===== config.mk =====
export PLATFORM = asap7
export DESIGN_NAME = csa_resolver
export DESIGN_NICKNAME = d
export VERILOG_FILES = /design/src/rtl/sha256_pkg.sv /design/src/rtl/csa_pipe_stage.sv /design/src/rtl/csa_resolver.sv
export SDC_FILE = /design/constraint.sdc
export NUM_CORES = 1
export LEC_CHECK = 0
export ABC_CLOCK_PERIOD_IN_PS = 470
export BUFFER_PORTS_ARGS = -buffer_cell BUFx2_ASAP7_75t_R
export CAP_MARGIN = 20
export CORE_MARGIN = 1.5
export CORE_UTILIZATION = 56
export CORNER = TC
export DETAILED_ROUTE_END_ITERATION = 10
export PLACE_DENSITY = 0.81
export SLEW_MARGIN = 20
export SYNTH_ARGS = -nofsm -noshare
export SYNTH_HDL_FRONTEND = slang
export SYNTH_SLANG_ARGS = --single-unit

===== constraint.sdc =====
# times in ps, capacitances in fF
create_clock -name clk -period 470 [get_ports clk]
set_clock_uncertainty 15 [all_clocks]
set_input_delay 141 -clock clk [delete_from_list [all_inputs] [get_ports clk]]
set_output_delay 141 -clock clk [all_outputs]
set_load 5 [all_outputs]

===== src/rtl/sha256_pkg.sv =====
// Shared constants and types for the SHA-256 compressor datapath.
// The carry-save pair type is also used by the 3:2 compressor tree.
package sha256_pkg;

    localparam int unsigned WORD_W    = 32;
    localparam int unsigned CSA_SPLIT = 16;

    typedef struct packed {
        logic [WORD_W-1:0] sum;
        logic [WORD_W-1:0] carry;
    } csa_pair_t;

endpackage


===== src/rtl/csa_pipe_stage.sv =====
// Generic valid/ready register slice. It accepts new data whenever it is
// empty or being drained in the same cycle, so back-to-back flow has no bubble.
module csa_pipe_stage #(
    parameter int unsigned DATA_W = 8
) (
    input  logic              clk,
    input  logic              rst_n,
    input  logic              in_valid,
    output logic              in_ready,
    input  logic [DATA_W-1:0] in_data,
    output logic              out_valid,
    input  logic              out_ready,
    output logic [DATA_W-1:0] out_data
);

    logic              valid_q;
    logic [DATA_W-1:0] data_q;

    assign in_ready  = !valid_q || out_ready;
    assign out_valid = valid_q;
    assign out_data  = data_q;

    // Data is kept on drain; only valid_q carries meaning.
    always_ff @(posedge clk or negedge rst_n) begin
        if (!rst_n) begin
            valid_q <= 1'b0;
            data_q  <= '0;
        end else if (in_valid && in_ready) begin
            valid_q <= 1'b1;
            data_q  <= in_data;
        end else if (out_ready) begin
            valid_q <= 1'b0;
        end
    end

endmodule


===== src/rtl/csa_resolver.sv =====
// Two-stage carry-propagate adder resolving a carry-save pair into one word.
// The carry chain is cut at SPLIT; c_mid carries across the register boundary.
module csa_resolver
    import sha256_pkg::*;
#(
    parameter int unsigned WIDTH = WORD_W,
    parameter int unsigned SPLIT = CSA_SPLIT
) (
    input  logic             clk,
    input  logic             rst_n,
    input  logic             in_valid,
    output logic             in_ready,
    input  logic [WIDTH-1:0] in_sum,
    input  logic [WIDTH-1:0] in_carry,
    output logic             out_valid,
    input  logic             out_ready,
    output logic [WIDTH-1:0] out_word,
    output logic             out_cout
);

    localparam int unsigned HW = WIDTH - SPLIT;

    typedef struct packed {
        logic [SPLIT-1:0] lo;
        logic             c_mid;
        logic [HW-1:0]    hi_s;
        logic [HW-1:0]    hi_c;
    } s1_t;

    localparam int unsigned S1_W = $bits(s1_t);
    localparam int unsigned S2_W = WIDTH + 1;

    logic [SPLIT:0]  lo;
    s1_t             s1_d;
    s1_t             s1_q;
    logic            s1_valid;
    logic            s2_in_ready;
    logic [HW:0]     hi;
    logic [S2_W-1:0] s2_d;
    logic [S2_W-1:0] s2_q;

    always_comb begin
        lo         = {1'b0, in_sum[SPLIT-1:0]} + {1'b0, in_carry[SPLIT-1:0]};
        s1_d.lo    = lo[SPLIT-1:0];
        s1_d.c_mid = lo[SPLIT];
        s1_d.hi_s  = in_sum[WIDTH-1:SPLIT];
        s1_d.hi_c  = in_carry[WIDTH-1:SPLIT];
    end

    csa_pipe_stage #(
        .DATA_W (S1_W)
    ) u_stage1 (
        .clk       (clk),
        .rst_n     (rst_n),
        .in_valid  (in_valid),
        .in_ready  (in_ready),
        .in_data   (s1_d),
        .out_valid (s1_valid),
        .out_ready (s2_in_ready),
        .out_data  (s1_q)
    );

    // Upper half completes here; hi[HW] is the overall carry out.
    always_comb begin
        hi   = {1'b0, s1_q.hi_s} + {1'b0, s1_q.hi_c} + (HW+1)'(s1_q.c_mid);
        s2_d = {hi, s1_q.lo};
    end

    csa_pipe_stage #(
        .DATA_W (S2_W)
    ) u_stage2 (
        .clk       (clk),
        .rst_n     (rst_n),
        .in_valid  (s1_valid),
        .in_ready  (s2_in_ready),
        .in_data   (s2_d),
        .out_valid (out_valid),
        .out_ready (out_ready),
        .out_data  (s2_q)
    );

    assign out_word = s2_q[WIDTH-1:0];
    assign out_cout = s2_q[WIDTH];

endmodule

**After elaboration in Yosys (flattened, before gate mapping)**

Cells that the tools add are included.

- Bits in registers: 84
- Output and inout bits: 35
- Word-level logic and storage cells: 19
- Bits of input ports: 68

- Multiplexer cells: 4
- Reductions and logical operators: 8
- $add $sub $neg: 3

Operators with widths:

| kind | count |
|---|---|
| 16-bit by 16-bit adder with 17-bit output | 2 |
| 17-bit by 1-bit adder with 17-bit output | 1 |
| 1-bit 2-to-1 mux | 4 |
| 2-bit nonzero test | 2 |
| 1-bit logical AND | 2 |
| 1-bit logical NOT | 2 |
| 1-bit logical OR | 2 |

**Depth between registers and ports, before layout**

Gate-level depths: netlist of run 1.

- Depth in word-level cells: 5
- Depth in mapped cells: 10
- Mapped depth without buffers: 10

**Modules after synthesis**

A second synthesis of run 1 with hierarchy kept.

- Cells, all modules: 605
- Area total of the unflattened synthesis: 84.200 sq um

Modules (own cells, without submodules):

| module | cells each | times used | area each (sq um) | sequential area each (sq um) |
|---|---|---|---|---|
| csa_pipe_stage at u_stage1 | 224 | 1 | 33.374 | 18.954 |
| csa_resolver | 227 | 1 | 27.177 | 0.000 |
| csa_pipe_stage at u_stage2 | 154 | 1 | 23.649 | 12.889 |

**Worst setup path before layout of run 1**

Ideal clock, no wire load.

- Path kind: input to register
- From: in in_sum[0]
- To: reg u_stage1.data_q[45] (netlist: u_stage1.out_data[45])
- Data required time: 435.9 ps
- Path buffers: 0
- Setup slack: 85.4 ps
- Data arrival time: 350.5 ps
- Cell stages on the path: 8
- Setup time: 19.1 ps
- Path through: AND2x2 -> FAx1 -> INVx1 -> AO221x1 -> AO22x1 -> OA21x2 -> XOR2x2 -> AO21x1

- Word-level cells in the longest chain between the ends: 1

RTL lines:

| what | line | text |
|---|---|---|
| start: declaration | csa_resolver.sv:13 | `input logic [WIDTH-1:0] in_sum,` |
| 16-bit by 16-bit adder with 17-bit output | csa_resolver.sv:43 | `lo = {1'b0, in_sum[SPLIT-1:0]} + {1'b0, in_carry[SPLIT-1:0]};` |
| end signal: assignment | csa_pipe_stage.sv:30 | `data_q <= in_data;` |
| end: declaration | csa_pipe_stage.sv:17 | `logic [DATA_W-1:0] data_q;` |

No other way between the ends.
A chain may end at the register's enable or synchronous reset.

**Worst setup path after layout of run 1**

- From: in out_ready
- To: out in_ready

- Word-level cells in the longest chain between the ends: 2

RTL lines:

| what | line | text |
|---|---|---|
| start: declaration | csa_resolver.sv:16 | `input logic out_ready,` |
| 1-bit logical OR (2 in series) | csa_pipe_stage.sv:19 | `assign in_ready = !valid_q \|\| out_ready;` |
| end: declaration | csa_resolver.sv:12 | `output logic in_ready,` |

No other way between the ends.

==> results of run 1 <==
[stage by stage]
stage | utilization [%] | hold WS (ps) | area (sq um) | total power, mW
after CTS | 67.5 | 46.7 | 92.6 | 0.797
final | 67.5 | 46.4 | 92.6 | 0.793
after floorplan | - | 43.2 | 82.2 | 0.597
after global routing | 67.5 | 48.7 | 92.6 | 0.823
after global placement | 66.3 | 46.0 | 91.0 | 0.666
after detailed placement | 66.3 | 47.5 | 91.0 | 0.671
[kinds of logic after synthesis]
group | share of synthesized area, %
buf+inv | 4.84
other cells | 0.0557
compound gates | 18.7
xor+xnor | 10.3
fa+ha+maj | 5.14
simple gates | 20.4
flops | 40.5
[synth_stat cells]
master / count / share of area [%]
AND3x1: 19 / 2.1
AO221x1: 3 / 0.56
OA22x2: 9 / 1.7
OA31x2: 3 / 0.84
XNOR2x2: 13 / 2.7
FAx1: 3 / 0.78
BUFx3: 3 / 0.33
XOR2x2: 34 / 6.9
MAJx3: 1 / 0.19
AND2x2: 28 / 3.1
OR2x4: 4 / 0.59
AND4x2: 1 / 0.15
MAJx2: 25 / 4.2
AOI21x1: 9 / 1.3
BUFx12f: 1 / 0.33
TIEHIx1: 1 / 0.056
AND2x6: 1 / 0.22
OA221x2: 1 / 0.30
OR4x1: 9 / 1.2
AND4x1: 7 / 0.91
AO32x1: 1 / 0.15
AO21x1: 43 / 4.8
OA211x2: 11 / 1.6
NAND3x1: 3 / 0.61
NOR2x1: 39 / 4.3
NAND2x2: 1 / 0.19
AOI22x1: 2 / 0.37
INVx1: 45 / 2.5
XOR2x1: 1 / 0.22
XNOR2x1: 2 / 0.45
AO22x1: 2 / 0.33
AO21x2: 2 / 0.26
OA21x2: 42 / 5.5
NAND2x1: 44 / 4.9
OR3x1: 8 / 0.89
OR2x2: 11 / 1.2
DFFASRHQNx1: 84 / 41
AO211x2: 1 / 0.30
BUFx2: 18 / 1.7
OAI21x1: 5 / 0.74
[flip-flops by register name, indices dropped and copies added (netlist names)]
name                flops
u_stage2.out_data      33
u_stage2.out_valid      1
u_stage1.out_valid      1
u_stage1.out_data      49
[path summary, 6_finish.rpt]
path	to	slack, ps	depth (start not counted)
max in group asynchronous	u_stage2.out_valid	247	2
min	u_stage1.out_data[33]	46	1
min in group asynchronous	u_stage2.out_data[23]	80	1
min reg2reg	u_stage1.out_data[33]	46	1
max	in_ready	82	3
max reg2reg	u_stage2.out_data[30]	94	10
[layout make-up]
| class | count | area (sq um) |
|---|---|---|
| clock buffers | 14 | 1.59 |
| clock inverters | 1 | 0.0729 |
| fillers | 736 | 44.7 |
| inverters | 45 | 1.97 |
| multi-input cells | 388 | 42.9 |
| flip-flops and latches | 84 | 31.8 |
| well taps | 86 | 2.51 |
| tie cells | 84 | 3.67 |
| repair buffers | 109 | 8.11 |
[worst max-delay path: cells and delay by family]
family	cells	cell delay, ps
buffers and inverters	2	52
and+or+nand+nor	1	38
[power groups by stage]
stage / registers [mW] / logic [mW] / clock network [mW]
finish: 0.299 / 0.365 / 0.129
global route: 0.302 / 0.383 / 0.137
CTS: 0.299 / 0.368 / 0.130
detailed placement: 0.305 / 0.367 / 0
global placement: 0.303 / 0.362 / 0
floorplan: 0.296 / 0.301 / 0
[metal layers]
metal / global-route usage (%) / part of all wire [%] / up-vias
M1: - / - / 2084
M2: 18.9 / 37 / 2909
M3: 15.9 / 48 / 328
M4: 2.49 / 9.6 / 83
M5: 3.66 / 5.2 / 0
M6: 0 / 0 / 0
M7: 0 / 0 / -
==> run_results.csv, run 1 <==
group,metric,value,unit
floorplanning,die_y,14.8,um
final_layout,fin_nets,792,
floorplanning,dieArea,220,sq um
setup_path,worstPathCellList,"BUFx2 > OR3x1 > BUFx2",
drt,route.m3.wl,725,um
clock_network,cts_setup_buffers,0,
drt,ant_nets,0,
clock_network,ctsResizeCount,0,
timing,period_minus_slack,388,ps
clock_network,cts_tree,"built",
timing,period_share,82.6,%
timing,grt_setup_unrepaired,"false",
drt,vias,5404,
logic_synthesis,syn-instance-count,540,
logic_synthesis,synth_seq_cells,84,
placed_design,hpwl,1190,um
final_layout,area_delta_synth_final,17.9,%
drt,drt_iter0_drc,177,
final_layout,drive_gt1_share,43.0,%
drt,drc_errors,0,
timing,hold_viol_final,0,
global_routing,overflow,0,
clock_network,cts_hold_buffers,0,
final_layout,finalNonFillerCells,811,
logic_synthesis,syn_avg_cell_area,0.145,sq um
global_routing,grt_pass1_wl,2460,um
status,outcome,"complete, no violations",
pwr,power.internal,0.496,mW
clock_network,cts_max_path_buffers,2,
clock_network,clk_latency,65,ps
setup_path,cp_max_fo,3,
pwr,cellPowerDensity,8560,nW/um^2
timing,worstMarginPinSlew,154,ps
placed_design,place_inst,796,
placed_design,routabilityCongestion,0.566,
setup_path,critPathLaunchType,"input pin",
drt,first_pass_iters,4,
final_layout,diodes,0,
drt,finalWirelength,1510,um
clock_network,cts_made_buffers,9,
timing,report.final.slew_viol_count,0,
pwr,p_comb_share,46.1,%
drt,wl_m4,145,um
setup_path,cp_common_cell,"BUFx2",
clock_network,cts-root-buf,"BUFx4",
setup_path,worstPathRequired,314,ps
logic_synthesis,synth_cell_types,40,
pwr,swShare,37.5,%
setup_path,end_kind,"output pin",
global_routing,grt_pass1_vias,5155,
floorplanning,core,137,sq um
placed_design,post-place-ws,45.8,ps
global_routing,grt_use_total,8.32,%
floorplanning,die_x,14.8,um
clock_network,clock-sinks,84,
setup_path,setup.worst_path.start,"out_ready",
floorplanning,initial_utilization,57.2,%
pwr,p_switching,0.297,mW
flow_run,drv_cap,0,
logic_synthesis,synth_seq_area_share,40.5,%
setup_path,crit_arrival,232,ps
clock_network,path_clk_slew,23,ps
drt,vias_per_cell,6.66,
logic_synthesis,yosys_warnings,1,
logic_synthesis,syn_area,78.6,sq um
placed_design,port_buffers,102,
floorplanning,std_cell_rows,43,
final_layout,layout_common_cells,"BUFx2 (104), DFFASRHQNx1 (84), TIEHIx1 (84)",
hold_path,hold_start,"u_stage1.out_data[33]",
setup_path,max_stage_delay,38,ps
drt,wirelength_m2,557,um
floorplanning,pin_count,103,
clock_network,ctsHtreeMaxLevel,3,
pwr,pwr-share-clk,16.2,%
setup_path,timing.rr.start,"u_stage1.out_data[16]",
hold_path,min_path_type,"reg -> reg",
final_layout,final_common_cell,"BUFx2",
pwr,ir_drop,3660,uV
timing,max_freq,2580,MHz
timing,setup_violations,0,
timing,slew_headroom,52.0,%
timing,timing.final.ws_setup,82.0,ps
setup_path,crit_path_top_delay_cell,"OR3x1",
global_routing,grt_max_degree,58,
pwr,power_leakage,60.6,nW
setup_path,critical_path_class,"in -> out",
timing,fin_setup_tns,0,ps
pwr,power_frac_seq,37.7,%
drt,wire_per_inst,1.86,um
Note: power is estimated with default switching activity, not from simulation.
==> inputs of run 2 (changes only) <==
Settings changed: ABC_AREA from default to 1, ABC_CLOCK_PERIOD_IN_PS 470 to 400, PLACE_DENSITY 0.81 to 0.8.
Clock period 470 ps to 400 ps, I/O delays scaled along.
==> run_results.csv, run 2 <==
group,metric,value,unit
clock_network,clock-sinks,84,
placed_design,hpwl,1250,um
drt,route.m3.wl,672,um
placed_design,post-place-ws,14.5,ps
clock_network,cts_max_path_buffers,2,
drt,wire_per_inst,1.63,um
logic_synthesis,synth_seq_area_share,37.8,%
timing,grt_setup_unrepaired,"false",
logic_synthesis,netlist_top_cells_area,"DFFASRHQNx1 (38%), NOR2x1 (9.9%), AO21x1 (8.1%)",
setup_path,worstPathCellList,"NOR2x1 > AND2x2 > INVx1 > BUFx2",
drt,vias_per_cell,6.05,
pwr,p_switching,0.402,mW
floorplanning,die_y,15.3,um
final_layout,final_common_cell,"BUFx2",
global_routing,grt_pass1_wl,2500,um
setup_path,crit_arrival,249,ps
setup_path,end_kind,"output pin",
clock_network,cts_setup_buffers,0,
logic_synthesis,syn-instance-count,640,
drt,first_pass_iters,3,
timing,worstMarginPinSlew,140,ps
pwr,ir_drop,2540,uV
timing,max_freq,2600,MHz
hold_path,min_path_type,"reg -> reg",
pwr,power_leakage,62.8,nW
floorplanning,core,145,sq um
timing,whs,41.0,ps
logic_synthesis,syn_area,84.3,sq um
logic_synthesis,synth_seq_cells,84,
pwr,power_frac_seq,34.8,%
floorplanning,initial_utilization,58.1,%
pwr,p_comb_share,48.7,%
pwr,swShare,42.4,%
timing,report.final.slew_viol_count,0,
drt,wirelength_m2,583,um
drt,wl_m4,160,um
logic_synthesis,synth_common_cells,"NOR2x1 (95), INVx1 (93), DFFASRHQNx1 (84)",
status,outcome,"complete, no violations",
clock_network,cts_hold_buffers,0,
clock_network,cts_tree,"built",
logic_synthesis,synth_flop_cell,"DFFASRHQNx1",
setup_path,critical_path_class,"reg -> out",
clock_network,clk_latency,65,ps
logic_synthesis,synth_top_area_cell,"DFFASRHQNx1",
timing,period_share,96.1,%
placed_design,port_buffers,102,
final_layout,layout_common_cells,"BUFx2 (102), NOR2x1 (95), INVx1 (93)",
final_layout,area_delta_synth_final,18.0,%
flow_run,drv_cap,0,
placed_design,routabilityCongestion,0.573,
pwr,power.internal,0.546,mW
pwr,pwr-share-clk,16.6,%
logic_synthesis,yosys_warnings,1,
setup_path,cp_max_fo,6,
timing,timing.final.ws_setup,15.7,ps
drt,vias,5562,
clock_network,ctsHtreeMaxLevel,3,
timing,fin_setup_tns,0,ps
final_layout,largest_register_ffs,49,
setup_path,cp_num_buf_inv,2,
logic_synthesis,yosysMostFrequentCell,"NOR2x1",
drt,drt_iter0_drc,110,
floorplanning,dieArea,233,sq um
timing,hold_viol_final,0,
global_routing,grt_use_total,8.23,%
final_layout,fin_nets,897,
logic_synthesis,synth_cell_types,30,
logic_synthesis,async_flop_share,100,%
logic_synthesis,synthDominantCellAreaShare,37.8,%
clock_network,cts-root-buf,"BUFx4",
pwr,cellPowerDensity,9540,nW/um^2
drt,ant_nets,0,
clock_network,path_clk_slew,26,ps
drt,finalWirelength,1500,um
timing,period_minus_slack,384,ps
global_routing,grt_pass1_vias,5447,
final_layout,diodes,0,
floorplanning,std_cell_rows,44,
global_routing,overflow,0,
setup_path,critPathLaunchType,"flop",
setup_path,path_delay_family,"flip-flops",
floorplanning,pin_count,103,
global_routing,grt_max_degree,83,
final_layout,drive_gt1_share,29.1,%
logic_synthesis,syn_avg_cell_area,0.132,sq um
clock_network,ctsResizeCount,0,
timing,slew_headroom,56.3,%
setup_path,max_stage_delay,73,ps
setup_path,worstPathRequired,265,ps
setup_path,crit_path_top_delay_cell,"DFFASRHQNx1",
clock_network,cts_made_buffers,9,
drt,drc_errors,0,
floorplanning,die_x,15.3,um
drt,top_layer,"M5",
timing,setup_violations,0,
-- run 2: worst register-to-register path: cells and delay by family (launching register included) --
kind | cells | stage delay (ps)
AOI/OAI and AO/OA | 2 | 38
adders and majority gates | 2 | 56
DFF | 1 | 67
buffers and inverters | 4 | 81
and+or+nand+nor | 4 | 80
-- run 2: logic make-up after synthesis --
kind of cell	share of synthesized area [%]
AND/OR/NAND/NOR	24.0
buffers and inverters	7.16
other	0.0519
XOR/XNOR	9.45
flip-flops	37.8
AO/OA/AOI/OAI	20.6
adder cells (fa/ha/maj)	0.882
-- run 2: power groups by stage --
| stage | registers, mW | logic (mW) | clock network (mW) |
|---|---|---|---|
| 2_1_floorplan | 0.331 | 0.376 | 0 |
| 3_3_place_gp | 0.335 | 0.459 | 0 |
| 3_5_place_dp | 0.336 | 0.464 | 0 |
| 4_1_cts | 0.330 | 0.466 | 0.160 |
| 5_1_grt | 0.333 | 0.486 | 0.168 |
| 6_report | 0.330 | 0.461 | 0.157 |
-- run 2: final timing paths --
check                                            from  cells after the start                    end  slack, ps
worst max-delay path               u_stage2.out_valid                      4               in_ready         16
worst min-delay path            u_stage2.out_data[23]                      1  u_stage2.out_data[23]         41
worst max register to register  u_stage1.out_data[16]                     12  u_stage2.out_data[28]         45
worst min register to register  u_stage2.out_data[23]                      1  u_stage2.out_data[23]         41
max in group asynchronous                       rst_n                      2   u_stage1.out_data[2]        228
min in group asynchronous                       rst_n                      1   u_stage1.out_data[3]         45
-- run 2: routing by layer --
| metal | up-vias | GRT usage (%) |
|---|---|---|
| M7 | - | 0 |
| M6 | 0 | 0 |
| M5 | 0 | 3.15 |
| M4 | 64 | 2.69 |
| M3 | 282 | 15.0 |
| M2 | 2955 | 19.6 |
| M1 | 2261 | - |
-- run 2: layout make-up --
cell class | instances | area, sq um
Inverter | 105 | 4.78
Tie cell | 84 | 3.67
Clock inverter | 4 | 0.365
Clock buffer | 12 | 1.40
Fill cell | 814 | 45.6
Timing Repair Buffer | 108 | 8.44
Tap cell | 88 | 2.57
Multi-Input combinational cell | 434 | 46.3
Sequential cell | 84 | 31.8
-- run 2: stage by stage --
| step | util (%) | cells | total power, mW | instance area (sq um) |
|---|---|---|---|---|
| floorplan | - | 723 | 0.707 | 87.9 |
| global placement | 67.4 | 903 | 0.795 | 97.7 |
| detailed placement | 67.4 | 903 | 0.800 | 97.7 |
| CTS | 68.6 | 919 | 0.955 | 99.4 |
| global route | 68.6 | 919 | 0.987 | 99.4 |
| finish | 68.6 | 919 | 0.948 | 99.4 |
==> inputs of run 3 (changes only) <==
Settings changed: PLACE_DENSITY 0.8 to 0.86.
==> run_results.csv, run 3 (synthesized netlist as in run 2, its figures left out) <==
group,metric,value,unit
global_routing,grt_max_degree,83,
clock_network,cts-root-buf,"BUFx4",
final_layout,diodes,0,
setup_path,crit_arrival,249,ps
timing,max_freq,2600,MHz
floorplanning,core,145,sq um
hold_path,min_path_type,"reg -> reg",
final_layout,layout_common_cells,"BUFx2 (101), NOR2x1 (95), INVx1 (93)",
placed_design,routabilityCongestion,0.559,
setup_path,path_delay_family,"flip-flops",
floorplanning,std_cell_rows,44,
status,outcome,"complete, no violations",
timing,worstMarginPinSlew,113,ps
global_routing,use_m3,15.9,%
setup_path,max_stage_delay,73,ps
global_routing,grtUsagem2,18.5,%
drt,first_pass_iters,3,
timing,period_minus_slack,384,ps
final_layout,final_common_cell,"BUFx2",
setup_path,critical_path_class,"reg -> out",
drt,route.m3.wl,719,um
final_layout,fin_nets,898,
final_layout,final_area,99.5,sq um
drt,ant_nets,0,
setup_path,end_kind,"output pin",
pwr,p_total,0.945,mW
floorplanning,initial_utilization,58.1,%
pwr,cellPowerDensity,9490,nW/um^2
final_layout,fillers,745,
global_routing,busiest_layer,"M2",
global_routing,grt_use_total,8.16,%
clock_network,cts_hold_buffers,0,
pwr,power_frac_seq,35.0,%
setup_path,critPathLaunchType,"flop",
setup_path,cp_max_fo,6,
timing,setup_violations,0,
drt,vias_per_cell,6.23,
placed_design,place_inst,904,
flow_run,drv_cap,0,
drt,vias,5730,
global_routing,m4_usage,2.91,%
clock_network,cts_max_path_buffers,2,
pwr,power.internal,0.542,mW
drt,wirelength_m2,562,um
drt,finalWirelength,1510,um
timing,report.final.slew_viol_count,0,
pwr,ir_drop,2660,uV
final_layout,area_delta_synth_final,18.1,%
timing,grt_setup_unrepaired,"false",
drt,drc_errors,0,
pwr,p_comb_share,49.0,%
global_routing,overflow,0,
pwr,pwr-share-clk,16.0,%
clock_network,cts_setup_buffers,0,
clock_network,path_clk_slew,26,ps
floorplanning,die_y,15.3,um
placed_design,hpwl,1250,um
global_routing,grt_pass1_vias,5579,
floorplanning,dieArea,233,sq um
placed_design,port_buffers,102,
clock_network,clk_latency,65,ps
pwr,power_leakage,62.9,nW
drt,wl_m4,149,um
clock_network,clock-sinks,84,
pwr,swShare,42.6,%
timing,hold_viol_final,0,
timing,whs,40.8,ps
clock_network,ctsHtreeMaxLevel,3,
clock_network,ctsResizeCount,0,
timing,slew_headroom,64.7,%
placed_design,post_dp_cell_area,97.8,sq um
final_layout,largest_register_ffs,49,
timing,fin_setup_tns,0,ps
drt,drt_iter0_drc,101,
setup_path,cp_num_buf_inv,2,
final_layout,drive_gt1_share,29.2,%
pwr,p_switching,0.402,mW
floorplanning,die_x,15.3,um
drt,wire_per_inst,1.64,um
timing,period_share,96.1,%
global_routing,grt_pass1_wl,2520,um
clock_network,cts_tree,"built",
setup_path,worstPathCellList,"NOR2x1 > AND2x2 > INVx1 > BUFx2",
clock_network,cts_made_buffers,9,
floorplanning,pin_count,103,
final_layout,finalNonFillerCells,920,
setup_path,crit_path_top_delay_cell,"DFFASRHQNx1",
setup_path,worstPathRequired,265,ps
-- run 3: power groups by stage --
stage	Combinational, mW	Clock, mW	Sequential [mW]
floorplan	0.376	0	0.331
global placement	0.460	0	0.336
detailed placement	0.465	0	0.336
CTS	0.466	0.153	0.330
global route	0.486	0.160	0.334
finish	0.463	0.151	0.330
-- run 3: worst paths after layout --
kind / to / startpoint / cells after the start / slack [ps]
min in group asynchronous: u_stage1.out_data[3] / rst_n / 1 / 44
worst max register to register: u_stage2.out_data[28] / u_stage1.out_data[32] / 12 / 51
worst max-delay path: in_ready / u_stage2.out_valid / 4 / 16
worst min-delay path: u_stage2.out_data[23] / u_stage2.out_data[23] / 1 / 41
worst min register to register: u_stage2.out_data[23] / u_stage2.out_data[23] / 1 / 41
max in group asynchronous: u_stage1.out_data[1] / rst_n / 2 / 231
-- run 3: metal layers --
layer | share of wire [%] | vias to the layer above
M1 | - | 2262
M5 | 5.4 | 0
M6 | 0 | 0
M2 | 37 | 3078
M4 | 9.9 | 63
M7 | 0 | -
M3 | 48 | 327
-- run 3: cell type report --
class                   instances  area, sq um  area share (%)
clock inverters                 5        0.408           0.410
clock buffers                  11         1.30            1.30
repair buffers                109         8.59            8.63
tie cells                      84         3.67            3.69
flip-flops and latches         84         31.8            32.0
multi-input cells             434         46.3            46.6
well taps                      88         2.57            2.58
inverters                     105         4.78            4.81
-- run 3: worst reg2reg max path, stage by stage, from the launching register on --
cell and delay (ps):
DFFASRHQNx1 69, INVx1 18, FAx1 28, INVx2 19, FAx1 23, INVx1 25, NAND2x1 21, AOI21x1 22
NAND3x1 29, INVx1 17, NOR3x1 15, OAI21x1 17, NAND2x2 15
-- run 3: stage by stage --
stage | utilization (%) | setup slack [ps]
after global placement | 67.5 | 20.2
after CTS | 68.6 | 14.6
after global routing | 68.6 | 3.82
after floorplan | - | 48.1
final | 68.6 | 15.6
after detailed placement | 67.5 | 14.2
